## src/rtl/stopwatch_timebase.sv

```systemverilog
// -----------------------------------------------------------------------------
// stopwatch_timebase
//
// Counting datapath behind the stopwatch run/pause/clear FSM. The FSM decodes
// are registered into a mode, and a prescaler produces one count step every
// DIV clocks while running. Each step advances a 4-digit packed-BCD elapsed
// time by 1 (ONE mode) or by 10 (TEN mode). The count saturates at MAX_BCD
// and raises a sticky overflow flag. The display value goes to the
// seven-segment mux.
//
// Parameters
//   DIV      clock cycles per count step (>= 2); prescaler is $clog2(DIV) bits
//   MAX_BCD  saturation ceiling as packed BCD; every nibble must be 0-9
//
// Ports
//   clk           in   system clock
//   rst           in   asynchronous active-high reset
//   clear_push    in   FSM is in CLEAR
//   pause_push    in   FSM is in PAUSE
//   one_run_push  in   FSM is in ones-run
//   ten_run_push  in   FSM is in tens-run
//   lap           in   lap button, one-cycle synchronized pulse
//   digits  [15:0] out  displayed BCD value {d3,d2,d1,d0}
//   tick          out  high in the first cycle a new count value is visible
//   ovf           out  sticky saturation flag, cleared only in IDLE
//   mode    [1:0] out  registered mode: 0 IDLE, 1 ONE, 2 TEN, 3 HOLD
//   frozen        out  lap freeze active
//
// Build option
//   STOPWATCH_LAP_EN  when defined, a lap pulse while running toggles a
//                     display freeze. When undefined, lap is ignored,
//                     frozen is 0 and digits always shows the live count.
// -----------------------------------------------------------------------------
module stopwatch_timebase #(
    parameter int unsigned DIV     = 10,
    parameter logic [15:0] MAX_BCD = 16'h9999
) (
    input  logic        clk,
    input  logic        rst,
    input  logic        clear_push,
    input  logic        pause_push,
    input  logic        one_run_push,
    input  logic        ten_run_push,
    input  logic        lap,
    output logic [15:0] digits,
    output logic        tick,
    output logic        ovf,
    output logic [1:0]  mode,
    output logic        frozen
);

    localparam int unsigned     PSC_W    = (DIV > 1) ? $clog2(DIV) : 1;
    localparam logic [PSC_W-1:0] PSC_LAST = PSC_W'(DIV - 1);

    typedef enum logic [1:0] {
        MODE_IDLE = 2'd0,
        MODE_ONE  = 2'd1,
        MODE_TEN  = 2'd2,
        MODE_HOLD = 2'd3
    } mode_e;

    // Priority clear > pause > ten > one; nothing asserted parks the counter.
    function automatic mode_e decode_mode(input logic c, input logic p,
                                          input logic t, input logic o);
        mode_e m;
        if (c)      m = MODE_IDLE;
        else if (p) m = MODE_HOLD;
        else if (t) m = MODE_TEN;
        else if (o) m = MODE_ONE;
        else        m = MODE_HOLD;
        return m;
    endfunction

    // Decimal increment of the packed BCD value. In tens mode the units digit
    // is skipped, so the +1 enters at d1. Bit 16 of the result is the carry
    // out of d3.
    function automatic logic [16:0] bcd_step(input logic [15:0] v, input logic tens);
        logic [15:0] r;
        logic        c;
        logic [3:0]  nib;
        r = v;
        c = 1'b1;
        for (int i = 0; i < 4; i++) begin
            if (!(tens && (i == 0))) begin
                nib = v[i*4 +: 4];
                if (c) begin
                    if (nib >= 4'd9) begin
                        r[i*4 +: 4] = 4'd0;
                        c           = 1'b1;
                    end else begin
                        r[i*4 +: 4] = nib + 4'd1;
                        c           = 1'b0;
                    end
                end
            end
        end
        return {c, r};
    endfunction

    // Clamp a step result to MAX_BCD. Bit 16 of the return flags the clamp.
    // Packed BCD with valid nibbles orders the same as its binary reading,
    // so a plain unsigned compare is enough.
    function automatic logic [16:0] saturate(input logic [16:0] sum);
        logic [16:0] r;
        if (sum[16] || (sum[15:0] > MAX_BCD)) r = {1'b1, MAX_BCD};
        else                                  r = {1'b0, sum[15:0]};
        return r;
    endfunction

    mode_e             mode_q,  mode_d;
    logic [PSC_W-1:0]  psc_q,   psc_d;
    logic [15:0]       count_q, count_d;
    logic              tick_q,  tick_d;
    logic              ovf_q,   ovf_d;

    logic              running;
    logic              step_en;
    logic [16:0]       step_sum;
    logic [16:0]       step_sat;

    assign running  = (mode_q == MODE_ONE) || (mode_q == MODE_TEN);
    assign step_en  = running && (psc_q == PSC_LAST);
    assign step_sum = bcd_step(count_q, mode_q == MODE_TEN);
    assign step_sat = saturate(step_sum);

    always_comb begin
        mode_d  = decode_mode(clear_push, pause_push, ten_run_push, one_run_push);
        psc_d   = psc_q;
        count_d = count_q;
        tick_d  = 1'b0;
        ovf_d   = ovf_q;
        case (mode_q)
            MODE_IDLE: begin
                psc_d   = '0;
                count_d = '0;
                ovf_d   = 1'b0;
            end
            MODE_ONE, MODE_TEN: begin
                // Switching between ONE and TEN keeps the prescaler phase.
                psc_d = (psc_q == PSC_LAST) ? '0 : psc_q + 1'b1;
                if (step_en) begin
                    count_d = step_sat[15:0];
                    ovf_d   = ovf_q | step_sat[16];
                    tick_d  = 1'b1;
                end
            end
            default: begin
            end
        endcase
    end

    always_ff @(posedge clk or posedge rst) begin
        if (rst) begin
            mode_q  <= MODE_IDLE;
            psc_q   <= '0;
            count_q <= '0;
            tick_q  <= 1'b0;
            ovf_q   <= 1'b0;
        end else begin
            mode_q  <= mode_d;
            psc_q   <= psc_d;
            count_q <= count_d;
            tick_q  <= tick_d;
            ovf_q   <= ovf_d;
        end
    end

    assign mode = mode_q;
    assign tick = tick_q;
    assign ovf  = ovf_q;

`ifdef STOPWATCH_LAP_EN
    logic        frozen_q, frozen_d;
    logic [15:0] lap_q,    lap_d;

    // The captured value is the count on display when lap arrives, even if
    // a step lands on the same edge.
    always_comb begin
        frozen_d = frozen_q;
        lap_d    = lap_q;
        if (mode_q == MODE_IDLE) begin
            frozen_d = 1'b0;
            lap_d    = '0;
        end else if (running && lap) begin
            frozen_d = ~frozen_q;
            if (!frozen_q) lap_d = count_q;
        end
    end

    always_ff @(posedge clk or posedge rst) begin
        if (rst) begin
            frozen_q <= 1'b0;
            lap_q    <= '0;
        end else begin
            frozen_q <= frozen_d;
            lap_q    <= lap_d;
        end
    end

    assign frozen = frozen_q;
    assign digits = frozen_q ? lap_q : count_q;
`else
    logic unused_lap;
    assign unused_lap = lap;
    assign frozen     = 1'b0;
    assign digits     = count_q;
`endif

endmodule
```

## config.mk

```make
export PLATFORM = ihp-sg13g2
export DESIGN_NAME = stopwatch_timebase
export DESIGN_NICKNAME = d
export VERILOG_FILES = /design/src/rtl/stopwatch_timebase.sv
export SDC_FILE = /design/constraint.sdc
export NUM_CORES = 1
export LEC_CHECK = 0
export ABC_CLOCK_PERIOD_IN_PS = 1900
export BUFFER_PORTS_ARGS = -buffer_cell sg13g2_buf_2
export CAP_MARGIN = 20
export CORE_ASPECT_RATIO = 1.75
export CORE_MARGIN = 20
export CORE_UTILIZATION = 40
export CTS_CLUSTER_DIAMETER = 30
export CTS_CLUSTER_SIZE = 4
export DETAILED_ROUTE_END_ITERATION = 12
export PLACE_DENSITY = 0.61
export SYNTH_ARGS = -nofsm -noshare
export SYNTH_HDL_FRONTEND = slang
export SYNTH_SLANG_ARGS = --single-unit
```

## constraint.sdc

```tcl
create_clock -name clk -period 1.9 [get_ports clk]
set_clock_uncertainty 0.1 [all_clocks]
set_input_delay 0.38 -clock clk [delete_from_list [all_inputs] [get_ports clk]]
set_output_delay 0.38 -clock clk [all_outputs]
set_load 0.01 [all_outputs]
```

## ihp-sg13g2_excerpts/config.mk

```make
# Some lines of ihp-sg13g2/config.mk
# A value set with ?= is a default, which the design's own settings replace.
export DONT_USE_CELLS += \
sg13g2_lgcp_1 \
sg13g2_sighold \
sg13g2_slgcp_1 \
sg13g2_dfrbp_2
export IO_PLACER_V ?= Metal2
export IO_PLACER_H ?= Metal3
export CORE_MARGIN ?= 17.5
export PLACE_DENSITY ?= 0.65
export MIN_ROUTING_LAYER    ?= Metal2
export MAX_ROUTING_LAYER    ?= Metal5
```

## ihp-sg13g2_excerpts/tech.lef

```lef
# Some lines of ihp-sg13g2/lef/sg13g2_tech.lef
LAYER Metal2
  TYPE ROUTING ;
  DIRECTION VERTICAL ;
  PITCH 0.48 ;
  WIDTH 0.20 ;
END Metal2
LAYER Metal3
  TYPE ROUTING ;
  DIRECTION HORIZONTAL ;
  PITCH 0.42 ;
  WIDTH 0.20 ;
END Metal3
LAYER Metal4
  TYPE ROUTING ;
  DIRECTION VERTICAL ;
  PITCH 0.48 ;
  WIDTH 0.20 ;
END Metal4
LAYER Metal5
  TYPE ROUTING ;
  DIRECTION HORIZONTAL ;
  PITCH 0.42 ;
  WIDTH 0.20 ;
END Metal5
# Some lines of ihp-sg13g2/lef/sg13g2_stdcell.lef
SITE CoreSite
  CLASS CORE ;
  SIZE 0.48 BY 3.78 ;
END CoreSite
```

## ihp-sg13g2_excerpts/setRC.tcl

```tcl
# Some lines of ihp-sg13g2/setRC.tcl
# kohm/um and pF/um, for estimates until the routed wires are extracted.
set_layer_rc -layer Metal2 -resistance 2.53519E-03 -capacitance 1.69121E-04
set_layer_rc -layer Metal3 -resistance 1.54329E-03 -capacitance 1.82832E-04
set_layer_rc -layer Metal4 -resistance 6.31424E-04 -capacitance 1.66454E-04
set_layer_rc -layer Metal5 -resistance 6.84051E-04 -capacitance 8.57431E-05
set_wire_rc -signal -resistance 2.07259E-03 -capacitance 1.73072E-04
set_wire_rc -clock -resistance 2.48603E-03 -capacitance 1.44812E-04
```

## ihp-sg13g2_excerpts/cells.lib

```liberty
/* Parts of the Liberty data used for synthesis and timing (excerpt, values as in the source). It
   holds, for a selection of cell families, the type with the most instances after synthesis. Some
   cells of the worst setup path after synthesis are included. Delay tables are given for some arcs
   of that path, cut to the rows and columns near its slews and loads. Where several tables fit an
   arc's edges, the slowest sets its delay; tables that set no delay on this path are left out.
   Everything else is left out. */
/* ihp-sg13g2/lib/sg13g2_stdcell_typ_1p20V_25C.lib */
library (sg13g2_stdcell_typ_1p20V_25C) {
  delay_model : table_lookup;
  capacitive_load_unit (1,pf);
  leakage_power_unit : "1pW";
  time_unit : "1ns";
  voltage_unit : "1V";
  nom_temperature : 25;
  nom_voltage : 1.2;
  operating_conditions (sg13g2_stdcell_typ_1p20V_25C) {
    process : 1;
    temperature : 25;
    voltage : 1.2;
  }
  lu_table_template (TIMING_DELAY_7x7ds1) {
    variable_1 : input_net_transition;
    variable_2 : total_output_net_capacitance;
  }
  cell (sg13g2_a21o_1) {
    area : 12.7008;
    pin (X) {
      direction : "output";
      function : "((A1*A2)+B1)";
      max_capacitance : 0.3;
      timing () {
        related_pin : "A2";
        timing_sense : positive_unate;
        timing_type : combinational;
        when : "!B1";
        cell_fall (TIMING_DELAY_7x7ds1) {
          index_1 ("0.0186, 0.0966, 0.174");
          index_2 ("0.001, 0.0234");
          values ( \
            "0.100553, 0.165033", \
            "0.131804, 0.196942", \
            "0.153553, 0.220067" \
          );
        }
      }
    }
    pin (A1) {
      direction : "input";
      capacitance : 0.00271758;
      rise_capacitance : 0.00270998;
      fall_capacitance : 0.00272519;
    }
    pin (A2) {
      direction : "input";
      capacitance : 0.00280734;
      rise_capacitance : 0.00285139;
      fall_capacitance : 0.00276328;
    }
    pin (B1) {
      direction : "input";
      capacitance : 0.00263163;
      rise_capacitance : 0.00269596;
      fall_capacitance : 0.00256731;
    }
  }
  cell (sg13g2_a21oi_1) {
    area : 9.072;
    cell_leakage_power : 114.477;
    pin (Y) {
      direction : "output";
      function : "!((A1*A2)+B1)";
      max_capacitance : 0.3;
    }
    pin (A1) {
      direction : "input";
      capacitance : 0.00301392;
      rise_capacitance : 0.00298592;
      fall_capacitance : 0.00304192;
    }
    pin (A2) {
      direction : "input";
      capacitance : 0.00304949;
      rise_capacitance : 0.00309582;
      fall_capacitance : 0.00300316;
    }
    pin (B1) {
      direction : "input";
      capacitance : 0.00287829;
      rise_capacitance : 0.0029488;
      fall_capacitance : 0.00280779;
    }
  }
  cell (sg13g2_and4_2) {
    area : 16.3296;
    pin (X) {
      direction : "output";
      function : "(A*B*C*D)";
      max_capacitance : 0.6;
      timing () {
        related_pin : "C";
        timing_sense : positive_unate;
        timing_type : combinational;
        cell_fall (TIMING_DELAY_7x7ds1) {
          index_1 ("0.0186, 0.0966");
          index_2 ("0.001, 0.0468");
          values ( \
            "0.0852265, 0.1525", \
            "0.126342, 0.194354" \
          );
        }
      }
    }
    pin (A) {
      direction : "input";
      capacitance : 0.00237367;
      rise_capacitance : 0.00236495;
      fall_capacitance : 0.0023824;
    }
    pin (B) {
      direction : "input";
      capacitance : 0.00249258;
      rise_capacitance : 0.00253172;
      fall_capacitance : 0.00245345;
    }
    pin (C) {
      direction : "input";
      capacitance : 0.00249039;
      rise_capacitance : 0.00253879;
      fall_capacitance : 0.00244199;
    }
    pin (D) {
      direction : "input";
      capacitance : 0.0024971;
      rise_capacitance : 0.00255491;
      fall_capacitance : 0.00243929;
    }
  }
  cell (sg13g2_buf_4) {
    area : 14.5152;
    pin (X) {
      direction : "output";
      function : "A";
      max_capacitance : 1.2;
      timing () {
        related_pin : "A";
        timing_sense : positive_unate;
        timing_type : combinational;
        cell_fall (TIMING_DELAY_7x7ds1) {
          index_1 ("0.0186, 0.0966");
          index_2 ("0.001, 0.0936");
          values ( \
            "0.0624446, 0.126646", \
            "0.0998451, 0.165055" \
          );
        }
      }
    }
    pin (A) {
      direction : "input";
      capacitance : 0.00370215;
      rise_capacitance : 0.0038592;
      fall_capacitance : 0.00354511;
    }
  }
  cell (sg13g2_dfrbpq_1) {
    area : 48.9888;
    cell_leakage_power : 510.516;
    pin (Q) {
      direction : "output";
      function : "IQ";
      max_capacitance : 0.3;
      timing () {
        related_pin : "CLK";
        timing_sense : non_unate;
        timing_type : rising_edge;
        cell_fall (TIMING_DELAY_7x7ds1) {
          index_1 ("0.0186, 0.0966");
          index_2 ("0.001, 0.0234");
          values ( \
            "0.154285, 0.209118", \
            "0.191894, 0.246853" \
          );
        }
      }
    }
    pin (CLK) {
      direction : "input";
      capacitance : 0.00276968;
      rise_capacitance : 0.00296935;
      fall_capacitance : 0.00253673;
    }
    pin (D) {
      direction : "input";
      capacitance : 0.00141962;
      rise_capacitance : 0.00140953;
      fall_capacitance : 0.00142972;
    }
    pin (RESET_B) {
      direction : "input";
      capacitance : 0.00508666;
      rise_capacitance : 0.00509659;
      fall_capacitance : 0.00507838;
    }
    ff (IQ,IQN) {
      clear : "RESET_B'";
      clocked_on : "CLK";
      next_state : "D";
    }
  }
  cell (sg13g2_nand2_1) {
    area : 7.2576;
    cell_leakage_power : 81.2456;
    pin (Y) {
      direction : "output";
      function : "!(A*B)";
      max_capacitance : 0.3;
    }
    pin (A) {
      direction : "input";
      capacitance : 0.00288593;
      rise_capacitance : 0.00292764;
      fall_capacitance : 0.00284422;
    }
    pin (B) {
      direction : "input";
      capacitance : 0.00297812;
      rise_capacitance : 0.00309603;
      fall_capacitance : 0.0028602;
    }
  }
  cell (sg13g2_nand2b_2) {
    area : 14.5152;
    pin (Y) {
      direction : "output";
      function : "!(!A_N*B)";
      max_capacitance : 0.6;
      timing () {
        related_pin : "A_N";
        timing_sense : positive_unate;
        timing_type : combinational;
        cell_fall (TIMING_DELAY_7x7ds1) {
          index_1 ("0.0186, 0.0966, 0.174");
          index_2 ("0.001, 0.0468, 0.078");
          values ( \
            "0.0842136, 0.188233, 0.254974", \
            "0.122387, 0.226631, 0.293458", \
            "0.148539, 0.254066, 0.320917" \
          );
        }
      }
    }
    pin (A_N) {
      direction : "input";
      capacitance : 0.00219968;
      rise_capacitance : 0.00223209;
      fall_capacitance : 0.00216728;
    }
    pin (B) {
      direction : "input";
      capacitance : 0.00561566;
      rise_capacitance : 0.00570838;
      fall_capacitance : 0.00552294;
    }
  }
  cell (sg13g2_nor2_1) {
    area : 7.2576;
    cell_leakage_power : 82.9235;
    pin (Y) {
      direction : "output";
      function : "!(A+B)";
      max_capacitance : 0.3;
    }
    pin (A) {
      direction : "input";
      capacitance : 0.00304068;
      rise_capacitance : 0.00301218;
      fall_capacitance : 0.00306918;
    }
    pin (B) {
      direction : "input";
      capacitance : 0.00291906;
      rise_capacitance : 0.00299277;
      fall_capacitance : 0.00284534;
    }
  }
  cell (sg13g2_o21ai_1) {
    area : 9.072;
    cell_leakage_power : 126.64;
    pin (Y) {
      direction : "output";
      function : "!((A1+A2)*B1)";
      max_capacitance : 0.3;
      timing () {
        related_pin : "A1";
        timing_sense : negative_unate;
        timing_type : combinational;
        cell_rise (TIMING_DELAY_7x7ds1) {
          index_1 ("0.0186, 0.0966");
          index_2 ("0.001, 0.0234, 0.039");
          values ( \
            "0.0668415, 0.223627, 0.330984", \
            "0.0953483, 0.256032, 0.363672" \
          );
        }
      }
    }
    pin (A1) {
      direction : "input";
      capacitance : 0.00337155;
      rise_capacitance : 0.00346418;
      fall_capacitance : 0.00327892;
    }
    pin (A2) {
      direction : "input";
      capacitance : 0.0033406;
      rise_capacitance : 0.00352754;
      fall_capacitance : 0.00315366;
    }
    pin (B1) {
      direction : "input";
      capacitance : 0.00320963;
      rise_capacitance : 0.00329962;
      fall_capacitance : 0.00311964;
    }
  }
  cell (sg13g2_or3_1) {
    area : 12.7008;
    pin (X) {
      direction : "output";
      function : "(A+B+C)";
      max_capacitance : 0.3;
      timing () {
        related_pin : "A";
        timing_sense : positive_unate;
        timing_type : combinational;
        cell_fall (TIMING_DELAY_7x7ds1) {
          index_1 ("0.0186, 0.0966");
          index_2 ("0.001, 0.0234");
          values ( \
            "0.132965, 0.207909", \
            "0.159973, 0.235072" \
          );
        }
      }
    }
    pin (A) {
      direction : "input";
      capacitance : 0.00259423;
      rise_capacitance : 0.00260481;
      fall_capacitance : 0.00258366;
    }
    pin (B) {
      direction : "input";
      capacitance : 0.00252763;
      rise_capacitance : 0.00256438;
      fall_capacitance : 0.00249088;
    }
    pin (C) {
      direction : "input";
      capacitance : 0.00240308;
      rise_capacitance : 0.00249939;
      fall_capacitance : 0.00230678;
    }
  }
}
```

Word level (Yosys, flattened, before mapping):

Index checks and enable logic that the tools add are counted.
W data, S select, Z words.

* bits in registers: 24
* input port bits: 7
* output and inout port bits: 21
* word-level logic and storage cells: 56

* $add $sub $neg: 5
* $lt $le $gt $ge: 5
* equal/unequal tests: 4
* multiplexer cells: 29
* bitwise logic cells: 1
* reduce and logical (&&, ||, !) cells: 7

Operators with widths (number)
* $mux W4: 9
* $pmux W16 S2: 1
* $add A4 B1 Y4 const B: 5
* $mux W17: 1
* $ge A4 B4 Y1 const B: 4
* $gt A16 B16 Y1 const B: 1
* $mux W16: 1
* $mux W1: 11
* $mux W2: 4
* $pmux W4 S2: 1
* $eq A4 B4 Y1 const B: 1
* $eq A2 B1 Y1 const B: 1
* $eq A2 B2 Y1 const B: 1
* $logic_not A2 Y1: 1
* $logic_or A1 B1 Y1: 2
* $ne A2 B2 Y1 const B: 1
* $pmux W1 S2: 1
* $reduce_and A2 Y1: 1
* $reduce_bool A2 Y1: 1
* $reduce_or A2 Y1: 1
* $logic_and A1 B1 Y1: 1
* $or A1 B1 Y1: 1

Longest topological paths before layout:

* word-level depth: 12
* gate-level depth with buffers: 10
* gate-level depth less buffers: 7

Worst setup path after synthesis:

OpenSTA, ideal clock, no wires.

* kind: register to register
* from: register count_q[0], in the netlist digits[0]
* to: register count_q[9], in the netlist digits[9]
* data arrival time: 1.297 ns
* required time: 1.672 ns
* slack: 0.375 ns
* stages on the path, launching flop included: 11
* buffers on the path: 3
* period minus slack after synthesis: 1.525 ns
* cells stage by stage: dfrbpq_1 > buf_8 > or3_1 > a21o_1 > buf_4 > and4_2 > nand2b_2 > a21o_2 > a21o_1 > buf_4 > o21ai_1

* cells in the longest elaborated chain, start to end: 11
* elaborated cells on any way between the ends: 17
* classes of those cells: 1 x add/sub; 2 x order compare; 13 x mux; 1 x reduce/logical

RTL lines
* start, declared: line 112 `logic [15:0] count_q, count_d;`
* start signal, assigned: line 162 `count_q <= count_d;`
* $ge A4 B4 Y1: line 87 `if (nib >= 4'd9) begin`
* $mux W1: line 87
* $mux W1: line 84 `if (!(tens && (i == 0))) begin`
* $mux W1 (2 in series): line 86 `if (c) begin`
* $mux W4: line 86
* $gt A16 B16 Y1: line 105 `if (sum[16] || (sum[15:0] > MAX_BCD)) r = {1'b1, MAX_BCD};`
* $logic_or A1 B1 Y1: line 105
* $mux W17 *: line 105
* $mux W16 *: line 141 `if (step_en) begin`
* $pmux W16 S2 *: line 132 `case (mode_q)`

Every way passes the cells marked *; elsewhere a longest branch is shown, timed or not. The select of a mux whose other input is x is not followed.
A chain may end at the register's enable or synchronous reset.

Worst setup path after layout:

* from: register count_q[1], in the netlist digits[1]
* to: register count_q[1], in the netlist digits[1]

The elaborated chain is that of the path after synthesis.

The excerpt's cells in the synthesized netlist:

Instances and area
* o21ai_1: number 29, area of all instances 263.1 sq um
* dfrbpq_1: number 24, area of all instances 1175.7 sq um
* nor2_1: number 20, area of all instances 145.2 sq um
* nand2_1: number 17, area of all instances 123.4 sq um
* a21oi_1: number 13, area of all instances 117.9 sq um
* a21o_1: number 8, area of all instances 101.6 sq um
* buf_4: number 2, area of all instances 29.0 sq um
* or3_1: number 2, area of all instances 25.4 sq um
* and4_2: number 1, area of all instances 16.3 sq um
* nand2b_2: number 1, area of all instances 14.5 sq um
* types not in the excerpt (22): number 81, area of all instances 799.8 sq um
* total: number 198, area of all instances 2812.0 sq um

Slew, load and delay along the worst setup path after synthesis:

OpenSTA, ideal clock, no wires.

* kind: register to register
* clock arrival at the launching flip-flop: 0.0000 ns

Arcs
* dfrbpq_1: arc CLK->Q, transitions rise->fall, slew at the input 0.0000 ns, fanout 2, load capacitance 0.0184 pF, cell delay 0.1879 ns, output arrival 0.1879 ns
* buf_8: arc A->X, transitions fall->fall, slew at the input 0.0644 ns, fanout 10, load capacitance 0.0283 pF, cell delay 0.0946 ns, output arrival 0.2825 ns
* or3_1: arc A->X, transitions fall->fall, slew at the input 0.0276 ns, fanout 2, load capacitance 0.0088 pF, cell delay 0.1620 ns, output arrival 0.4446 ns
* a21o_1: arc A2->X, transitions fall->fall, slew at the input 0.0518 ns, fanout 1, load capacitance 0.0036 pF, cell delay 0.1212 ns, output arrival 0.5658 ns
* buf_4: arc A->X, transitions fall->fall, slew at the input 0.0296 ns, fanout 7, load capacitance 0.0198 pF, cell delay 0.0808 ns, output arrival 0.6465 ns
* and4_2: arc C->X, transitions fall->fall, slew at the input 0.0304 ns, fanout 5, load capacitance 0.0140 pF, cell delay 0.1106 ns, output arrival 0.7571 ns
* nand2b_2: arc A_N->Y, transitions fall->fall, slew at the input 0.0403 ns, fanout 3, load capacitance 0.0086 pF, cell delay 0.1120 ns, output arrival 0.8691 ns
* a21o_2: arc B1->X, transitions fall->fall, slew at the input 0.0516 ns, fanout 5, load capacitance 0.0147 pF, cell delay 0.1534 ns, output arrival 1.0225 ns
* a21o_1: arc A2->X, transitions fall->fall, slew at the input 0.0482 ns, fanout 1, load capacitance 0.0036 pF, cell delay 0.1198 ns, output arrival 1.1423 ns
* buf_4: arc A->X, transitions fall->fall, slew at the input 0.0304 ns, fanout 6, load capacitance 0.0196 pF, cell delay 0.0810 ns, output arrival 1.2233 ns
* o21ai_1: arc A1->Y, transitions fall->rise, slew at the input 0.0302 ns, fanout 1, load capacitance 0.0014 pF, cell delay 0.0740 ns, output arrival 1.2973 ns

* data arrival time: 1.2973 ns
* required time: 1.6718 ns
* slack: 0.3745 ns

==> results by group <==
Run status
  – Status: completed

Clock tree
  – CTS Buf Count: 5
  – Clock-pin slew on the worst setup and hold paths: 0.04 ns
  – Postcts setup bufs: 0
  – PostCTS Resize Cnt: 0
  – Htree depth: 2
  – Post-CTS Hold Buffers: 0
  – Root buffer cell: buf_4
  – Clock Latency Late Sink: between 0.15 and 0.2 ns
  – Clock buffer depth: 2
  – Clock Sinks: 24
  – CTS tree: built

Layout
  – Fill count: about 430
  – Synth-to-Final Area Change: 10.5%
  – Finished Layout Cells: ~230
  – ANT cells: 0
  – Fin area: 3110 sq um
  – Share of cells above drive strength 1: 0.150
  – Final #Nets: roughly 240

Synthesis
  – Mapped Area: approximately 2800 sq um
  – Largest cells by area after synthesis: dfrbpq_1 42%, o21ai_1 9.4%, nor2_1 5.2%
  – Syn avg cell area: between 10 and 15 sq um
  – Post-synth top area share: 0.418
  – Mapped Cells: roughly 200
  – Synth cell count leaders: 29 x o21ai_1, 24 x dfrbpq_1, 20 x nor2_1, 17 x nand2_1, 13 x a21oi_1
  – Synth cell types: 32
  – Seq cells post-synth: 24
  – Ys Warns: 1
  – Post-synthesis sequential area ratio: 0.418
  – Synth Flop Type: dfrbpq_1
  – Net Count, Synth: approximately 210
  – Most common cell in the netlist: o21ai_1
  – Cell taking the most area after synthesis: dfrbpq_1

Place
  – Post-DP HPWL: between 4000 and 5000 microns
  – Cell Count Post-Placement: roughly 230
  – Routability cong.: approximately 0.5
  – Placed cell areas: around 3000 sq um
  – Port bufs: 25

Detailed routing
  – DR vias: between 1500 and 2000
  – Iter 0 DRT Violations: about 130
  – Post-route ant nets: 0
  – Drt drc: 0
  – Mean number of vias per cell: 6.51
  – Highest metal used: Metal4
  – Routed length on Metal3: around 2200 microns
  – Metal2 wire length: ~3200 microns
  – DR pass1 iterations: 4
  – WL/cell: between 20 and 25 microns
  – Metal4 wire len: around 280 microns
  – Detailed Route WL: roughly 5700 microns

Die
  – # Taps: 0
  – Initial Utilization: 0.423
  – IO Pins: 28
  – Core area: between 6000 and 7000 sq um
  – DIE HEIGHT: 151 microns
  – Rows: 28
  – Die width: a little over 100 microns
  – Die ar.: 15600 sq um

Timing
  – Crit path time final: ~1.6 ns
  – Worst slew margin: 0.865
  – Final period util: 0.867
  – Max-fanout violation count: 0
  – Max frequency: 0.607 GHz
  – Max Slew Vio Count: 0
  – Hold_ws: 0.202 ns
  – RSZ-0062 raised after global routing: no
  – Setup tns final: 0 ns
  – Tightest Pin Transition: 0.339 ns
  – Hold Fails Final Rpt: 0
  – Final Setup Violations: 0

Min path
  – Hold Path Origin: clear_push
  – Hold Crit Depth: 2
  – Hold EP: mode[1]
  – Worst hold path type: primary input to flop

Global routing
  – GRT Total Usage: 0.0530
  – Global-route wire length before repair: 9080 microns
  – Number of global-route vias before repair: ~1400
  – Antenna violations before repair: 0
  – GRT overflow: 0
  – Largest net degree at the start of global routing: 9

Critical path
  – Startpoint Class: flop
  – Crit. End Element: flop
  – Setup CP Type: flop to flop
  – R2r endpoint: digits[1]
  – CP Data Required Time: 1.86 ns
  – CP arrival: between 1.5 and 2 ns
  – Reg2reg start: digits[1]
  – Worst r2r path cells: 7
  – CP max FO: 8
  – Reg-to-reg slack, setup: 0.25 ns

Job
  – Max Cap Violations: 0

Pwr
  – P_leak: around 230 nW
  – Pwr Density: 342 nW/um^2
  – Overall Power: roughly 0.0011 W
  – Peak VDD IR: roughly 2.9 mV
[layout make-up]
class / instances / area, sq um / area share
multi-input cells: 150 / 1440 / 0.462
flip-flops and latches: 24 / 1180 / 0.378
inverters: 12 / 65.3 / 0.0210
tie cells: 1 / 7.26 / 0.00234
clock buffers: 5 / 72.6 / 0.0234
repair buffers: 42 / 350 / 0.113
[cells in the final DEF, fill, tap and decap left out, drive strengths merged]
cell	count
buf	47
o21ai	29
dfrbpq	24
nor2	20
nand2	17
a21oi	14
inv	12
nand3	12
a22oi	9
a21o	9
nor3	7
nand2b	7
a221oi	4
nor4	4
nor2b	4
or3	2
and2	2
nand3b	2
nand4	2
and4	2
or2	1
and3	1
mux2	1
xnor2	1
tielo	1
[critical path, stage by stage, from the launching register on]
cell	delay, ns
dfrbpq_1	0.23
or3_1	0.19
a21o_1	0.20
and4_2	0.16
nand2b_2	0.13
a21o_2	0.17
a21o_1	0.21
o21ai_1	0.12
[where the power goes]
part	switching (W)	internal [W]
clock network	0.000107	0.0000971
logic	0.0000673	0.0000426
registers	0.0000223	0.000725
total	0.000197	0.000865
[per-stage QoR]
| stage | worst slack (ns) | util |
|---|---|---|
| 2_1_floorplan | 0.375 | - |
| 4_1_cts | 0.235 | 0.467 |
| 5_1_grt | 0.132 | 0.467 |
| 3_5_place_dp | 0.252 | 0.456 |
| 6_report | 0.253 | 0.467 |
| 3_3_place_gp | 0.245 | 0.456 |
[metal layers]
metal / vias to the layer above / GRT usage
Metal1: 800 / -
Metal2: 679 / 0.153
Metal3: 44 / 0.0710
Metal4: 0 / 0
Metal5: - / 0
[logic make-up after synthesis]
| kind of cell | synth area share |
|---|---|
| and+or+nand+nor | 0.262 |
| AOI/OAI and AO/OA | 0.237 |
| DFF | 0.418 |
| buffers and inverters | 0.0684 |
| other | 0.00258 |
| muxes | 0.00645 |
| xor gates and xnor gates | 0.00516 |
[worst max-delay path by stage]
stage               from    endpoint  slack, ns  depth (start not counted)
2_1_floorplan  digits[0]   digits[9]       0.37                         10
3_3_place_gp   digits[1]  digits[13]       0.25                          7
3_5_place_dp   digits[1]  digits[13]       0.25                          7
4_1_cts        digits[1]   digits[1]       0.24                          7
5_1_grt        digits[1]   digits[9]       0.13                          7
6_report       digits[1]   digits[1]       0.25                          7
[sequential cells by signal, indices dropped and copies added, names as in the netlist]
register	flops
digits	16
psc_q	4
ovf	1
mode	2
tick	1
Note: power is estimated with default switching activity, not from simulation.
